--- config.mk ---
export PLATFORM = asap7
export DESIGN_NAME = downcounter_timer_flat
export DESIGN_NICKNAME = d
export VERILOG_FILES = /design/src/rtl/downcounter_pkg.sv /design/src/rtl/downcounter_timer_if.sv /design/src/rtl/downcounter_prescaler.sv /design/src/rtl/downcounter_timer.sv /design/src/flat_wrapper.sv
export SDC_FILE = /design/constraint.sdc
export NUM_CORES = 1
export LEC_CHECK = 0
export ABC_AREA = 1
export BUFFER_PORTS_ARGS = -buffer_cell BUFx4_ASAP7_75t_R
export CAP_MARGIN = 20
export CORE_MARGIN = 1.5
export CORE_UTILIZATION = 56
export CORNER = BC
export DETAILED_ROUTE_END_ITERATION = 6
export PLACE_DENSITY = 0.8
export REMOVE_ABC_BUFFERS = 1
export SETUP_SLACK_MARGIN = 20.0
export SYNTH_ARGS = -nofsm -noshare
export SYNTH_HDL_FRONTEND = slang
export SYNTH_SLANG_ARGS = --single-unit
--- constraint.sdc ---
# times in ps, capacitances in fF
create_clock -name clock -period 180 [get_ports clock]
set_clock_uncertainty 15 [all_clocks]
set_input_delay 9 -clock clock [delete_from_list [all_inputs] [get_ports clock]]
set_output_delay 9 -clock clock [all_outputs]
set_load 2 [all_outputs]
--- src/rtl/downcounter_pkg.sv ---
`default_nettype none
// +----------------------------------------------------------------------------+
// | downcounter_pkg: shared state encoding and default sizing for the timer     |
// | Rev 1.0                                                                    |
// +----------------------------------------------------------------------------+
package downcounter_pkg;

  localparam int c_DEFAULT_WIDTH    = 8;
  localparam int c_DEFAULT_PRESCALE = 4;

  typedef enum logic [1:0] {
    IDLE  = 2'd0,
    RUN   = 2'd1,
    PAUSE = 2'd2
  } state_t;

endpackage : downcounter_pkg
`default_nettype wire

--- src/rtl/downcounter_timer_if.sv ---
`default_nettype none
// +----------------------------------------------------------------------------+
// | downcounter_timer_if: control/status bundle between a controller and timer  |
// | Rev 1.0                                                                    |
// +----------------------------------------------------------------------------+
interface downcounter_timer_if
  import downcounter_pkg::*;
#(
  parameter int WIDTH = c_DEFAULT_WIDTH
);

  logic             load;
  logic [WIDTH-1:0] load_value;
  logic             enable;
  logic             auto_reload;
  logic [WIDTH-1:0] count;
  logic             zero;
  logic             done;
  logic             busy;

  modport master (
    output load, load_value, enable, auto_reload,
    input  count, zero, done, busy
  );

  modport slave (
    input  load, load_value, enable, auto_reload,
    output count, zero, done, busy
  );

endinterface : downcounter_timer_if
`default_nettype wire

--- src/rtl/downcounter_prescaler.sv ---
`default_nettype none
// +----------------------------------------------------------------------------+
// | downcounter_prescaler: emits tick on every PRESCALE-th advanced cycle       |
// | Rev 1.0                                                                    |
// +----------------------------------------------------------------------------+
module downcounter_prescaler
  import downcounter_pkg::*;
#(
  parameter int PRESCALE = c_DEFAULT_PRESCALE
) (
  input  wire logic clock,
  input  wire logic reset,
  input  wire logic clear,
  input  wire logic advance,
  output logic      tick
);

  localparam int c_PW = (PRESCALE > 2) ? $clog2(PRESCALE) : 1;
  localparam logic [c_PW-1:0] c_LAST = c_PW'(PRESCALE - 1);

  logic [c_PW-1:0] r_cnt;
  logic            w_last;

  assign w_last = (r_cnt == c_LAST);
  // Combinational so the decrement lands on the same edge the phase wraps.
  assign tick   = advance && w_last;

  always_ff @(posedge clock) begin
    if (reset || clear) begin
      r_cnt <= '0;
    end else if (advance) begin
      r_cnt <= w_last ? '0 : r_cnt + c_PW'(1);
    end
  end

endmodule : downcounter_prescaler
`default_nettype wire

--- src/rtl/downcounter_timer.sv ---
`default_nettype none
// +----------------------------------------------------------------------------+
// | downcounter_timer: loadable one-shot/periodic down-counting interval timer  |
// | Optional macro DOWNCOUNTER_PRESCALE_EN: decrement every PRESCALE cycles.    |
// | Rev 1.0                                                                    |
// +----------------------------------------------------------------------------+
module downcounter_timer
  import downcounter_pkg::*;
#(
  parameter int WIDTH    = c_DEFAULT_WIDTH,
  parameter int PRESCALE = c_DEFAULT_PRESCALE
) (
  input wire logic            clock,
  input wire logic            reset,
  downcounter_timer_if.slave  bus
);

  state_t           r_state;
  logic [WIDTH-1:0] r_count;
  logic [WIDTH-1:0] r_reload;
  logic             r_zero;
  logic             r_done;
  logic             r_busy;

  logic             w_active;
  logic             w_tick;
  logic             w_terminal;

  if (PRESCALE < 2) begin : g_prescale_check
    $error("downcounter_timer: PRESCALE must be >= 2");
  end

  assign w_active   = (r_state != IDLE);
  assign w_terminal = (r_count == WIDTH'(1));

`ifdef DOWNCOUNTER_PRESCALE_EN
  downcounter_prescaler #(
    .PRESCALE (PRESCALE)
  ) u_prescaler (
    .clock   (clock),
    .reset   (reset),
    .clear   (bus.load),
    .advance (bus.enable && w_active),
    .tick    (w_tick)
  );
`else
  assign w_tick = 1'b1;
`endif

  always_ff @(posedge clock) begin
    if (reset) begin
      r_state  <= IDLE;
      r_count  <= '0;
      r_reload <= '0;
      r_zero   <= 1'b1;
      r_done   <= 1'b0;
      r_busy   <= 1'b0;
    end else if (bus.load) begin
      // A load always wins over a terminal event and suppresses its done pulse.
      r_count  <= bus.load_value;
      r_reload <= bus.load_value;
      r_done   <= 1'b0;
      if (bus.load_value == '0) begin
        r_state <= IDLE;
        r_zero  <= 1'b1;
        r_busy  <= 1'b0;
      end else begin
        r_state <= bus.enable ? RUN : PAUSE;
        r_zero  <= 1'b0;
        r_busy  <= 1'b1;
      end
    end else begin
      r_done <= 1'b0;
      if (w_active) begin
        if (!bus.enable) begin
          r_state <= PAUSE;
        end else begin
          r_state <= RUN;
          if (w_tick) begin
            if (w_terminal) begin
              r_done <= 1'b1;
              // Periodic mode jumps straight back to the period, never showing 0.
              if (bus.auto_reload && (r_reload != '0)) begin
                r_count <= r_reload;
              end else begin
                r_count <= '0;
                r_zero  <= 1'b1;
                r_busy  <= 1'b0;
                r_state <= IDLE;
              end
            end else begin
              r_count <= r_count - WIDTH'(1);
            end
          end
        end
      end
    end
  end

  assign bus.count = r_count;
  assign bus.zero  = r_zero;
  assign bus.done  = r_done;
  assign bus.busy  = r_busy;

endmodule : downcounter_timer
`default_nettype wire

--- src/flat_wrapper.sv ---
// flat-port wrapper written by rule: the top's interface ports become plain ports
module downcounter_timer_flat import downcounter_pkg::*;
#(
  parameter int WIDTH    = c_DEFAULT_WIDTH,
  parameter int PRESCALE = c_DEFAULT_PRESCALE
)
  (clock, reset, bus_load, bus_load_value, bus_enable, bus_auto_reload, bus_count, bus_zero, bus_done, bus_busy);
  downcounter_timer_if #(.WIDTH(WIDTH)) bus_i ();
  input wire logic clock;
  input wire logic reset;
  input wire logic [$bits(bus_i.load)-1:0] bus_load;
  input wire logic [$bits(bus_i.load_value)-1:0] bus_load_value;
  input wire logic [$bits(bus_i.enable)-1:0] bus_enable;
  input wire logic [$bits(bus_i.auto_reload)-1:0] bus_auto_reload;
  output wire logic [$bits(bus_i.count)-1:0] bus_count;
  output wire logic [$bits(bus_i.zero)-1:0] bus_zero;
  output wire logic [$bits(bus_i.done)-1:0] bus_done;
  output wire logic [$bits(bus_i.busy)-1:0] bus_busy;
  assign bus_i.load = bus_load;
  assign bus_i.load_value = bus_load_value;
  assign bus_i.enable = bus_enable;
  assign bus_i.auto_reload = bus_auto_reload;
  assign bus_count = bus_i.count;
  assign bus_zero = bus_i.zero;
  assign bus_done = bus_i.done;
  assign bus_busy = bus_i.busy;
  downcounter_timer #(.WIDTH(WIDTH), .PRESCALE(PRESCALE)) u_core (.clock(clock), .reset(reset), .bus(bus_i));
endmodule
# Yosys cells after proc, flatten, opt, wreduce, memory -nomap -nowiden

Cells that the tools add are included.

Div/mod/pow operators: 0
Bitwise operators: 2
Mux-type cells: 25
$add $sub $neg: 1
$lt $le $gt $ge: 0
Multipliers: 0
Equal/unequal tests: 2
Reduce and logical (&&, ||, !) cells: 10
Shifts and indexed selects: 0

Operators with widths:

| operator                                         | count |
|---|---|
| 2-to-1 mux 8 bit                                 | 5 |
| 2-to-1 mux 1 bit                                 | 14 |
| 2-to-1 mux 2 bit                                 | 6 |
| == test 8 x 1 -> 1 bit, second input constant    | 1 |
| zero test 8 bit                                  | 1 |
| nonzero test 2 bit                               | 4 |
| nonzero test 8 bit                               | 1 |
| subtractor 8 x 1 -> 8 bit, second input constant | 1 |
| AND reduction 4 bit                              | 1 |
| OR reduction 4 bit                               | 1 |
| inequality test 2 bit, second input constant     | 1 |
| inverter 1 bit                                   | 2 |
| AND reduction 2 bit                              | 1 |
| logical AND 1 bit                                | 1 |

Bits in writable memories: 0
Register bits after elaboration: 21
Memory bits (read-only): 0
Output and inout port bits: 11
Word-level logic and storage cells: 46
Bits in latches: 0
Memories: 0

# Depth between registers and ports, before layout

Gate-level depths: netlist (run 1).

Depth in word-level cells: 7
Gate-level depth with buffers: 8
Gate-level depth less buffers: 8

# Worst setup path after synthesis (run 1)

Ideal clock, no wire load.

Kind: reg2reg
Start point: register u_core.r_count[0] (netlist: u_core.bus.count[0])
End point: register u_core.r_count[6] (netlist: u_core.bus.count[6])
Setup slack: 8.2 ps
Library setup time: 15.0 ps
Stages on the path, launching flop included: 7
Arrival time: 141.7 ps
Cell sequence: DFFHQNx1 NAND2x1 INVx1 NAND2x1 NAND2x1 NAND3x1 OA21x2

Word-level cells in the longest chain between the ends: 5
Elaborated cells between the ends (all ways): 6

RTL lines:

| element                                                             | line                                             | text |
|---|---|---|
| start: declaration                                                  | downcounter_timer.sv:19                          | `logic [WIDTH-1:0] r_count;` |
| start signal: assignment                                            | downcounter_timer.sv:60                          | `r_count <= bus.load_value;` |
| start signal: assignment                                            | downcounter_timer.sv:84                          | `r_count <= r_reload;` |
| start signal: assignment                                            | downcounter_timer.sv:92                          | `r_count <= r_count - WIDTH'(1);` |
| subtractor 8 x 1 -> 8 bit or == test 8 x 1 -> 1 bit (tied branches) | downcounter_timer.sv:92, downcounter_timer.sv:34 |  |
| 2-to-1 mux 8 bit (*)                                                | downcounter_timer.sv:80                          | `if (w_terminal) begin` |
| 2-to-1 mux 8 bit (*)                                                | downcounter_timer.sv:75                          | `if (!bus.enable) begin` |
| 2-to-1 mux 8 bit (*)                                                | downcounter_timer.sv:74                          | `if (w_active) begin` |
| 2-to-1 mux 8 bit (*)                                                | downcounter_timer.sv:58                          | `end else if (bus.load) begin` |

Mark *: on every way between the ends. The rest lies on a longest branch, timed or not. The select of a mux whose other input is x is not followed.
A chain may end at the register's enable or synchronous reset.

# Worst setup path in the final report (run 1)

Start point: register u_core.r_count[0] (netlist: u_core.bus.count[0])
End point: register u_core.r_zero (netlist: u_core.bus.zero)

Word-level cells in the longest chain between the ends: 3

RTL lines:

| element                       | line                    | text |
|---|---|---|
| == test 8 x 1 -> 1 bit        | downcounter_timer.sv:34 | `assign w_terminal = (r_count == WIDTH'(1));` |
| nonzero test 2 bit (no line)  | --                      |  |
| AND reduction 4 bit (no line) | --                      |  |
| end signal: assignment        | downcounter_timer.sv:55 | `r_zero <= 1'b1;` |
| end signal: assignment        | downcounter_timer.sv:65 | `r_zero <= 1'b1;` |
| end signal: assignment        | downcounter_timer.sv:69 | `r_zero <= 1'b0;` |
| end: declaration              | downcounter_timer.sv:21 | `logic r_zero;` |

No other way between the ends.

==> impl_metrics.yaml, run 1 <==
synth:
  synth_seq_cells: 21
  synth-adder-area-share: 0
  synth_compound_area_frac: 0.298
  syn_area_um2: 19.0
  synth_cell_type_count: 27
  syn_inst: 156
  synthXorXnorAreaFrac: 0.0169
  ys_seq_area_frac: 0.323
  syn_avg_cell_area_um2: 0.122
  synth_comb_area_leader: "compound AO/OA/AOI/OAI gates"
  synthSimpleGateAreaFrac: 0.265
  ys.warnings.count: 1
pwr:
  leakage_nw: 14.7
  p_per_area_mw_per_mm2: 18400
  ir_worst_vdd_v: 0.0123
clock_network:
  cts_tree: "done"
  clock_latency_ps: 35
  root_buffer: "BUFx2"
  clock_path_buffers: 2
  numCtsBuffers: 3
  path_clk_slew_ps: 27
  clock-sinks: 21
  cts_max_level: 1
hold_path:
  hold_class: "primary input to flip-flop"
final_layout:
  drive_gt1_frac: 0.440
  mostFrequentLayoutCells: "INVx1 (25), BUFx4 (23), BUFx2 (20)"
  mostFrequentLayoutCell: "INVx1"
  multi_input_comb_area_um2: 11.1
  nets: 221
  n_fill_cell: 174
  num_antenna_cells: 0
  regArea_um2: 6.15
  syn_to_final_growth_pct: 30.6
critical_path:
  cp.required_ps: 191
  crit_arrival_ps: 177
  crit_path_end_kind: "flip-flop"
  rrSetupSlack_ps: 13
  critical-path-max-stage-delay_ps: 54
  cpMaxStageDelayCell: "DFFHQNx2"
  crit_fanout: 8
  path_cells: "INVx3 -> NAND2x2 -> NOR2x2 -> NAND2x2 -> INVx4 -> AOI21x1 -> OAI21x1 -> NAND3x1"
  path_buf_inv: 2
  crit_family: "flip-flops"
  start_kind: "flip-flop"
  cpMostUsedCell: "NAND2x2"
  path_class: "flip-flop to flip-flop"
detailed_routing:
  drc: 0
  drtAntennaViolNets: 0
  vias: 1521
  wl_per_cell_um: 1.61
  wirelength_um: 401
  viasPerCell: 6.11
  drt_first_pass_iters: 2
  drt_iter0_drc: 18
timing:
  worst_slew_pin_slew_ps: 51.9
  relSlewSlack: 0.838
  hold_viol: 1
  setup_tns_ps: 0
  rsz0062_at_grt: "true"
  finalMaxSlewViolations: 0
  setup_viol: 0
  fmax_ghz: 6.01
  timing.final.crit_period_ps: 167
  hold_ws_ps: -0.227
  fin_ws_ps: 13.5
  fin_crit_sh: 0.925
placement:
  gp_congestion: 0.506
  post-place-ws_ps: -0.196
  dpl.hpwl_um: 302
  portBuffers: 23
global_route:
  grtUsageTotal: 0.0669
  globalRouteOverflowTotal: 0
  grt_first_pass_wirelength_um: 684
  grt_pass1_vias: 1529
  grt_start_max_net_pins: 15
floorplanning:
  rows: 21
  start_util: 0.579
  die_area_um2: 77.8
  die_h_um: 8.82
  num_io_pins: 24
  core_um2: 32.8
  die_width_um: 8.82
outcome:
  failed_checks: "hold timing"
  status: "finished, violations left"
flow_run:
  cap_violations: 0
==> synthesized netlist by cell type, drive strengths merged <==
| cell | count | area (um2) |
|---|---|---|
| OA21 | 13 | 1.33 |
| AO21 | 12 | 1.05 |
| OAI21 | 7 | 0.816 |
| NOR2 | 12 | 1.17 |
| OR4 | 3 | 0.306 |
| AO22 | 5 | 0.656 |
| AND3 | 5 | 0.437 |
| DFFHQN | 21 | 6.12 |
| AND2 | 7 | 0.671 |
| NAND3 | 4 | 0.642 |
| XOR2 | 2 | 0.321 |
| AOI21 | 11 | 1.28 |
| BUF | 4 | 0.423 |
| AND4 | 2 | 0.233 |
| NAND2 | 16 | 1.57 |
| AOI211 | 3 | 0.525 |
| INV | 29 | 1.41 |
==> layout make-up <==
type | count | share of cell area
Inverter | 29 | 0.0571
Multi-Input combinational cell | 102 | 0.447
Sequential cell | 21 | 0.248
Timing Repair Buffer | 51 | 0.187
Tap cell | 42 | 0.0494
Clock buffer | 4 | 0.0118
==> power by group <==
group          internal, mW  leakage (nW)  switching [mW]
clock network        0.0298         0.174          0.0558
logic                0.0832          11.1          0.0866
registers             0.190          3.43          0.0114
total                 0.303          14.7           0.154
==> sequential cells by signal, indices dropped and copies added, names as in the netlist <==
signal and count:
u_core.bus.busy 1, u_core.r_reload 8, u_core.bus.zero 1, u_core.r_state 2
u_core.bus.done 1, u_core.bus.count 8
==> worst register-to-register path, stage delays in order, from the launching register on <==
cell      delay [ps]
DFFHQNx2          54
INVx3             10
NAND2x2           10
NOR2x2            12
NAND2x2           16
INVx4             11
AOI21x1           11
OAI21x1           10
NAND3x1           10
==> final timing paths <==
path | start | endpoint | cells past startpoint
min | bus_enable | u_core.r_state[0] | 5
max reg2reg | u_core.bus.count[0] | u_core.bus.zero | 8
max | u_core.bus.count[0] | u_core.bus.zero | 8
min reg2reg | u_core.bus.zero | u_core.bus.zero | 3
==> stage by stage <==
| stage | std cells | power (mW) | utilization | hold WS [ps] | area, um2 |
|---|---|---|---|---|---|
| 2_1_floorplan | 152 | 0.314 | - | -11.3 | 18.5 |
| 3_3_place_gp | 223 | 0.357 | 0.691 | 6.61 | 22.6 |
| 3_5_place_dp | 223 | 0.359 | 0.691 | 6.90 | 22.6 |
| 4_1_cts | 249 | 0.456 | 0.756 | 0.0426 | 24.8 |
| 5_1_grt | 249 | 0.469 | 0.756 | 0.192 | 24.8 |
| 6_report | 249 | 0.457 | 0.756 | -0.227 | 24.8 |
==> kinds of logic after synthesis <==
family | Yosys count
AO/OA/AOI/OAI | 51
AND/OR/NAND/NOR | 49
flip-flops | 21
XOR/XNOR | 2
buffers and inverters | 33
==> metal layers <==
| layer | GRT usage | wire length [um] | vias to the layer above |
|---|---|---|---|
| M1 | - | - | 614 |
| M2 | 0.142 | 148 | 811 |
| M3 | 0.145 | 204 | 82 |
| M4 | 0.0195 | 38 | 14 |
| M5 | 0.0163 | 10 | 0 |
| M6 | 0 | 0 | 0 |
| M7 | 0 | 0 | - |
==> repair_timing <==
action,CTS,global route
endpoints found under the hold margin,20,0
pin swaps,8,1
endpoints found under the setup margin,10,11
hold buffers,16,0
setup buffers,6,0
resized for setup,3,0
No activity file was read; power rests on OpenSTA's default activity.
==> run 2, diff against run 1 <==
- CORE_UTILIZATION: 56 -> 57
- PLACE_DENSITY: 0.8 -> 0.81
- SKIP_LAST_GASP: not set -> 1
- SYNTH_HIERARCHICAL: not set -> 1
- SYNTH_MINIMUM_KEEP_SIZE: not set -> 0
- TNS_END_PERCENT: not set -> 5
==> run 2 against run 1 <==
  * The run now ends clean
  * Worst setup slack worse by 3.7 ps
  * First-iteration DRC count fell by 5.6%
  * Via count increased by 3.2%
  * Area after synthesis grew 4.0%
  * Largest cell class unchanged
  * Final cell count up 5.6%
  * Largest power group unchanged
  * Register-to-register slack got worse by 4 ps
==> impl_metrics.yaml, run 2 <==
detailed_routing:
  drt_first_pass_iters: 2
  wirelength_um: 415
  drt_iter0_drc: 17
  wl_per_cell_um: 1.58
  vias: 1569
  viasPerCell: 5.97
  drc: 0
  dr_wl_m3_um: 204
  drtAntennaViolNets: 0
  wl_m2_um: 156
  wl_m4_um: 40
clock_network:
  numCtsBuffers: 3
  cts_tree: "done"
  clock_path_buffers: 2
  cts_max_level: 1
  path_clk_slew_ps: 29
  root_buffer: "BUFx2"
  clock_latency_ps: 37
  clock-sinks: 21
flow_run:
  cap_violations: 0
synth:
  synth.most_common_cell: "INVx1"
  syn_avg_cell_area_um2: 0.118
  ys.warnings.count: 33
  synth_cell_type_count: 27
  synth_seq_cells: 21
  synth_top_flop_cell: "DFFHQNx1"
  synth_area_leaders: "DFFHQNx1 (31%), NAND2x1 (8.4%), AOI21x1 (7.1%)"
  ys_seq_area_frac: 0.310
  synth-async-reset-ratio: 0
  synth_top_cells_by_count: "INVx1 (32), DFFHQNx1 (21), NAND2x1 (19), NOR2x1 (15), AOI21x1 (12)"
  syn_inst: 167
  synth_top_area_share: 0.310
  syn_area_um2: 19.7
  synth_top_cell_by_area: "DFFHQNx1"
final_layout:
  mostFrequentLayoutCell: "INVx1"
  regArea_um2: 6.15
  num_antenna_cells: 0
  drive_gt1_frac: 0.421
  finalInstanceArea_um2: 25.9
  final_cells: 263
  nets: 235
  syn_to_final_growth_pct: 31.0
  mostFrequentLayoutCells: "INVx1 (32), BUFx4 (23), BUFx2 (20)"
  multi_input_comb_area_um2: 11.6
  n_fill_cell: 153
critical_path:
  start_kind: "flip-flop"
  crit_start: "u_core/bus.count[1]"
  r2r_start: "u_core/bus.count[1]"
  crit_fanout: 5
  crit_arrival_ps: 183
  path_class: "flip-flop to flip-flop"
  crit_path_end_kind: "flip-flop"
  cp.required_ps: 193
timing:
  rsz0062_at_grt: "true"
  fin_crit_sh: 0.946
  finalMaxSlewViolations: 0
  hold_viol: 0
  timing.final.crit_period_ps: 170
  setup_viol: 0
  worst_slew_pin_slew_ps: 54.1
  fmax_ghz: 5.87
  setup_tns_ps: 0
  relSlewSlack: 0.831
hold_path:
  hold_class: "primary input to flip-flop"
  hp-start: "bus_load_value[7]"
global_route:
  globalRouteOverflowTotal: 0
  grt_start_max_net_pins: 16
  grt_pass1_vias: 1513
  grt_first_pass_wirelength_um: 673
  grtUsageTotal: 0.0667
floorplanning:
  die_h_um: 8.88
  core_um2: 33.1
  die_area_um2: 78.9
  num_io_pins: 24
  rows: 21
  die_width_um: 8.88
  start_util: 0.597
placement:
  portBuffers: 23
  dpl_cell_area_um2: 23.3
  gp_congestion: 0.510
  dpl.hpwl_um: 309
  dp.cells: 233
pwr:
  p_per_area_mw_per_mm2: 18400
  total_power_uw: 476
  leakage_nw: 16.0
  ir_worst_vdd_v: 0.0124
outcome:
  status: "finished clean"
==> run 2: changes by cell type in the layout (fill, tap and decap cells not counted), moves of 3 or more <==
cell and change:
AND2x2 +5, AND3x1 -3, AO21x1 -4, AO22x1 +3, INVx1 +7, NAND2x1 +6
NOR2x1 +5, OA21x2 -12, OR2x2 +3, OR4x1 -3
==> run 2: cell type report <==
class                           instances  area share
Timing Repair Buffer                   53       0.183
Multi-Input combinational cell        108       0.450
Clock buffer                            4      0.0175
Tap cell                               42      0.0474
Inverter                               35      0.0649
Sequential cell                        21       0.238
==> run 2: report_power, final <==
| part | internal [mW] | switching (mW) |
|---|---|---|
| clock network | 0.0605 | 0.0598 |
| registers | 0.188 | 0.0110 |
| logic | 0.0750 | 0.0816 |
| total | 0.323 | 0.152 |
==> run 2: worst max-delay path, stage by stage, from the launching register on <==
cell	delay [ps]
DFFHQNx2	57
NAND2x2	18
NOR2x2	16
NAND3x1	18
XOR2x1	19
OAI21x1	9
AOI21x1	9
==> run 2: path summary, 6_finish.rpt <==
check	to	cells after the start	slack, ps
max	u_core/bus.count[7]	6	10
min reg2reg	u_core/bus.zero	3	32
min	u_core/r_reload[7]	4	0.7
max reg2reg	u_core/bus.count[7]	6	10
==> run 2: layer usage <==
metal  vias up  GRT usage  share of wire
M3          87      0.141           0.49
M7           -          0              0
M5           0     0.0226          0.034
M2         837      0.138           0.38
M6           0          0              0
M1         630          -              -
M4          15     0.0220          0.096
==> run 2: stage by stage <==
step	setup WS [ps]	hold slack (ps)	utilization
5_1_grt	5.76	-0.0792	0.782
4_1_cts	8.43	0.199	0.761
2_1_floorplan	2.57	-11.3	-
3_5_place_dp	1.07	10.2	0.704
3_3_place_gp	4.19	9.68	0.704
6_report	9.75	0.665	0.782
==> run 2: timing repair <==
item | CTS | global route
endpoints found under the hold margin | 19 | 1
hold buffers | 16 | 1
setup buffers | 2 | 7
gates resized for setup | 3 | 0
pin swaps | 1 | 6
setup endpoints to repair | 10 | 10
==> run 2: kinds of logic (layout without fill, tap and decap cells) <==
group                     Yosys count  count (layout)  synth area share
buffers and inverters              38              92             0.103
DFF                                21              21             0.310
AOI/OAI and AO/OA                  41              41             0.239
and+or+nand+nor                    65              65             0.330
xor gates and xnor gates            2               2            0.0170
==> run 3, diff against run 2 <==
- ABC_AREA: 1 -> not set
- CORE_MARGIN: 1.5 -> 1
- CORE_UTILIZATION: 57 -> 55
- PLACE_DENSITY: 0.81 -> 0.8
==> run 3 against run 2 <==
  * Hold slack better by 1.0 ps
  * Non-clock buffer count increased by 4
  * Clock power decreased by 30%
  * Synthesized cell count fell by 19%
  * Final cell count down 13%
  * Fmax shrank 0.85%
  * Worst setup slack got worse by 1.5 ps
  * Total power shrank 13%
  * Routed wire length fell by 7.0%
  * Clock-buffer cell count is the same
==> impl_metrics.yaml, run 3 <==
synth:
  synth-async-reset-ratio: 0
  syn_area_um2: 17.0
  syn_avg_cell_area_um2: 0.125
  synth_top_flop_cell: "DFFHQNx1"
  synth_cell_type_count: 30
  synth.most_common_cell: "INVx1"
  synth_seq_cells: 21
  syn_inst: 136
  synth_top_cell_by_area: "DFFHQNx1"
  ys_seq_area_frac: 0.359
  synth_top_area_share: 0.359
  synth_area_leaders: "DFFHQNx1 (36%), OA21x2 (6.6%), INVx1 (5.9%)"
  synth_top_cells_by_count: "INVx1 (23), DFFHQNx1 (21), OA21x2 (11), AND2x2 (8), NAND2x1 (7)"
  ys.warnings.count: 33
clock_network:
  clock-sinks: 21
  clock_latency_ps: 35
  numCtsBuffers: 3
  path_clk_slew_ps: 27
  cts_max_level: 1
  clock_path_buffers: 2
  cts_tree: "done"
  root_buffer: "BUFx2"
critical_path:
  path_class: "flip-flop to flip-flop"
  path_cells: "AND4x2 -> BUFx3 -> AND3x4 -> XNOR2x2 -> OA31x2"
  crit_arrival_ps: 184
  r2r_end: "u_core/bus.count[7]"
  r2r_start: "u_core/bus.count[4]"
  crit_fanout: 3
  cpMaxStageDelayCell: "DFFHQNx1"
  start_kind: "flip-flop"
  cp.required_ps: 192
  crit_path_end_kind: "flip-flop"
  rrSetupSlack_ps: 8
  critical-path-max-stage-delay_ps: 43
  ff2ff_path_depth: 5
floorplanning:
  start_util: 0.573
  die_width_um: 7.57
  num_io_pins: 24
  die_h_um: 7.57
  rows: 20
  die_area_um2: 57.2
  core_um2: 29.7
hold_path:
  whs_path_depth: 4
  min_to: "u_core/r_reload[0]"
  hp-start: "bus_load_value[0]"
  hold_class: "primary input to flip-flop"
global_route:
  grt_pass1_vias: 1448
  grt_first_pass_wirelength_um: 628
  grtUsageTotal: 0.0847
  globalRouteOverflowTotal: 0
  grt_start_max_net_pins: 19
final_layout:
  syn_to_final_growth_pct: 35.9
  num_antenna_cells: 0
  fin_util: 0.779
  mostFrequentLayoutCells: "BUFx2 (24), BUFx4 (23), INVx1 (23)"
  finalInstanceArea_um2: 23.2
  drive_gt1_frac: 0.532
  mostFrequentLayoutCell: "BUFx2"
  nets: 204
  final_cells: 230
pwr:
  p_per_area_mw_per_mm2: 17900
  leakage_nw: 13.9
  total_power_uw: 414
  ir_worst_vdd_v: 0.0125
placement:
  portBuffers: 23
  dpl_cell_area_um2: 21.0
  gp_congestion: 0.510
  dp.cells: 202
  post-place-ws_ps: 2.37
  dpl.hpwl_um: 285
timing:
  rsz0062_at_grt: "true"
  hold_ws_ps: 1.69
  setup_tns_ps: 0
  fmax_ghz: 5.82
  timing.final.crit_period_ps: 172
  fin_crit_sh: 0.954
  worst_slew_pin_slew_ps: 63.0
  finalMaxSlewViolations: 0
  setup_viol: 0
  relSlewSlack: 0.803
  hold_viol: 0
  fin_ws_ps: 8.30
detailed_routing:
  drt_iter0_drc: 45
  viasPerCell: 6.57
  vias: 1511
  wl_per_cell_um: 1.68
  drt_first_pass_iters: 2
  drtAntennaViolNets: 0
  drc: 0
  wirelength_um: 386
outcome:
  status: "finished clean"
flow_run:
  cap_violations: 0
## run 3: cell count changes after synthesis, sizes merged, moves of 5 or more
cell,delta
AOI21,-10
NAND2,-16
NOR2,-15
AO22,-7
INV,-11
OA21,+10
AND4,+6
OAI21,-5
## run 3: report_power, final
group | switching (mW) | internal, mW | total [mW] | leakage [nW]
combinational | 0.0597 | 0.0740 | 0.134 | 10.4
sequential | 0.00883 | 0.187 | 0.196 | 3.36
clock | 0.0541 | 0.0298 | 0.0839 | 0.174
total | 0.123 | 0.291 | 0.414 | 13.9
## run 3: repair_timing
| item | CTS | global route |
|---|---|---|
| setup buffers | 3 | 1 |
| pin swaps | 5 | 2 |
| hold buffers | 20 | 0 |
| endpoints found under the hold margin | 16 | 0 |
| setup endpoints to repair | 9 | 10 |
| gates resized for setup | 0 | 1 |
## run 3: critical path, delay by kind of cell (launching register included)
kind | cells | cell delay [ps]
AOI/OAI and AO/OA | 1 | 18
xor gates and xnor gates | 1 | 21
buffers and inverters | 1 | 16
DFF | 1 | 43
and+or+nand+nor | 2 | 50
## run 3: cell type report
cell class                      count  area (um2)
Multi-Input combinational cell     84        9.43
Fill cell                         134        6.58
Sequential cell                    21        6.12
Timing Repair Buffer               57        5.09
Tap cell                           40        1.17
Inverter                           24        1.06
Clock buffer                        4       0.292
## run 3: how the worst max path moves through the flow
stage | start | end | slack, ps | cells after the start
floorplan | u_core/bus.count[2] | u_core/bus.count[6] | -7 | 4
global placement | u_core/bus.count[4] | u_core/bus.count[6] | 6 | 4
detailed placement | u_core/bus.count[5] | u_core/bus.count[6] | 2 | 4
CTS | u_core/bus.count[2] | u_core/bus.count[7] | 8 | 5
global route | u_core/bus.count[4] | u_core/bus.count[7] | 6 | 5
finish | u_core/bus.count[4] | u_core/bus.count[7] | 8 | 5
## run 3: logic make-up after synthesis
logic type	after synthesis	synth area share
DFF	21	0.359
AOI/OAI and AO/OA	39	0.283
and+or+nand+nor	44	0.254
buffers and inverters	31	0.0941
xor gates and xnor gates	1	0.00941
## run 3: per-layer routing
layer / vias up / wire, um / GRT usage / share of wire
M1: 586 / - / - / -
M2: 783 / 131 / 0.184 / 0.34
M3: 128 / 191 / 0.176 / 0.49
M4: 14 / 48 / 0.0314 / 0.12
M5: 0 / 15 / 0.0197 / 0.039
M6: 0 / 0 / 0 / 0
M7: - / 0 / 0 / 0
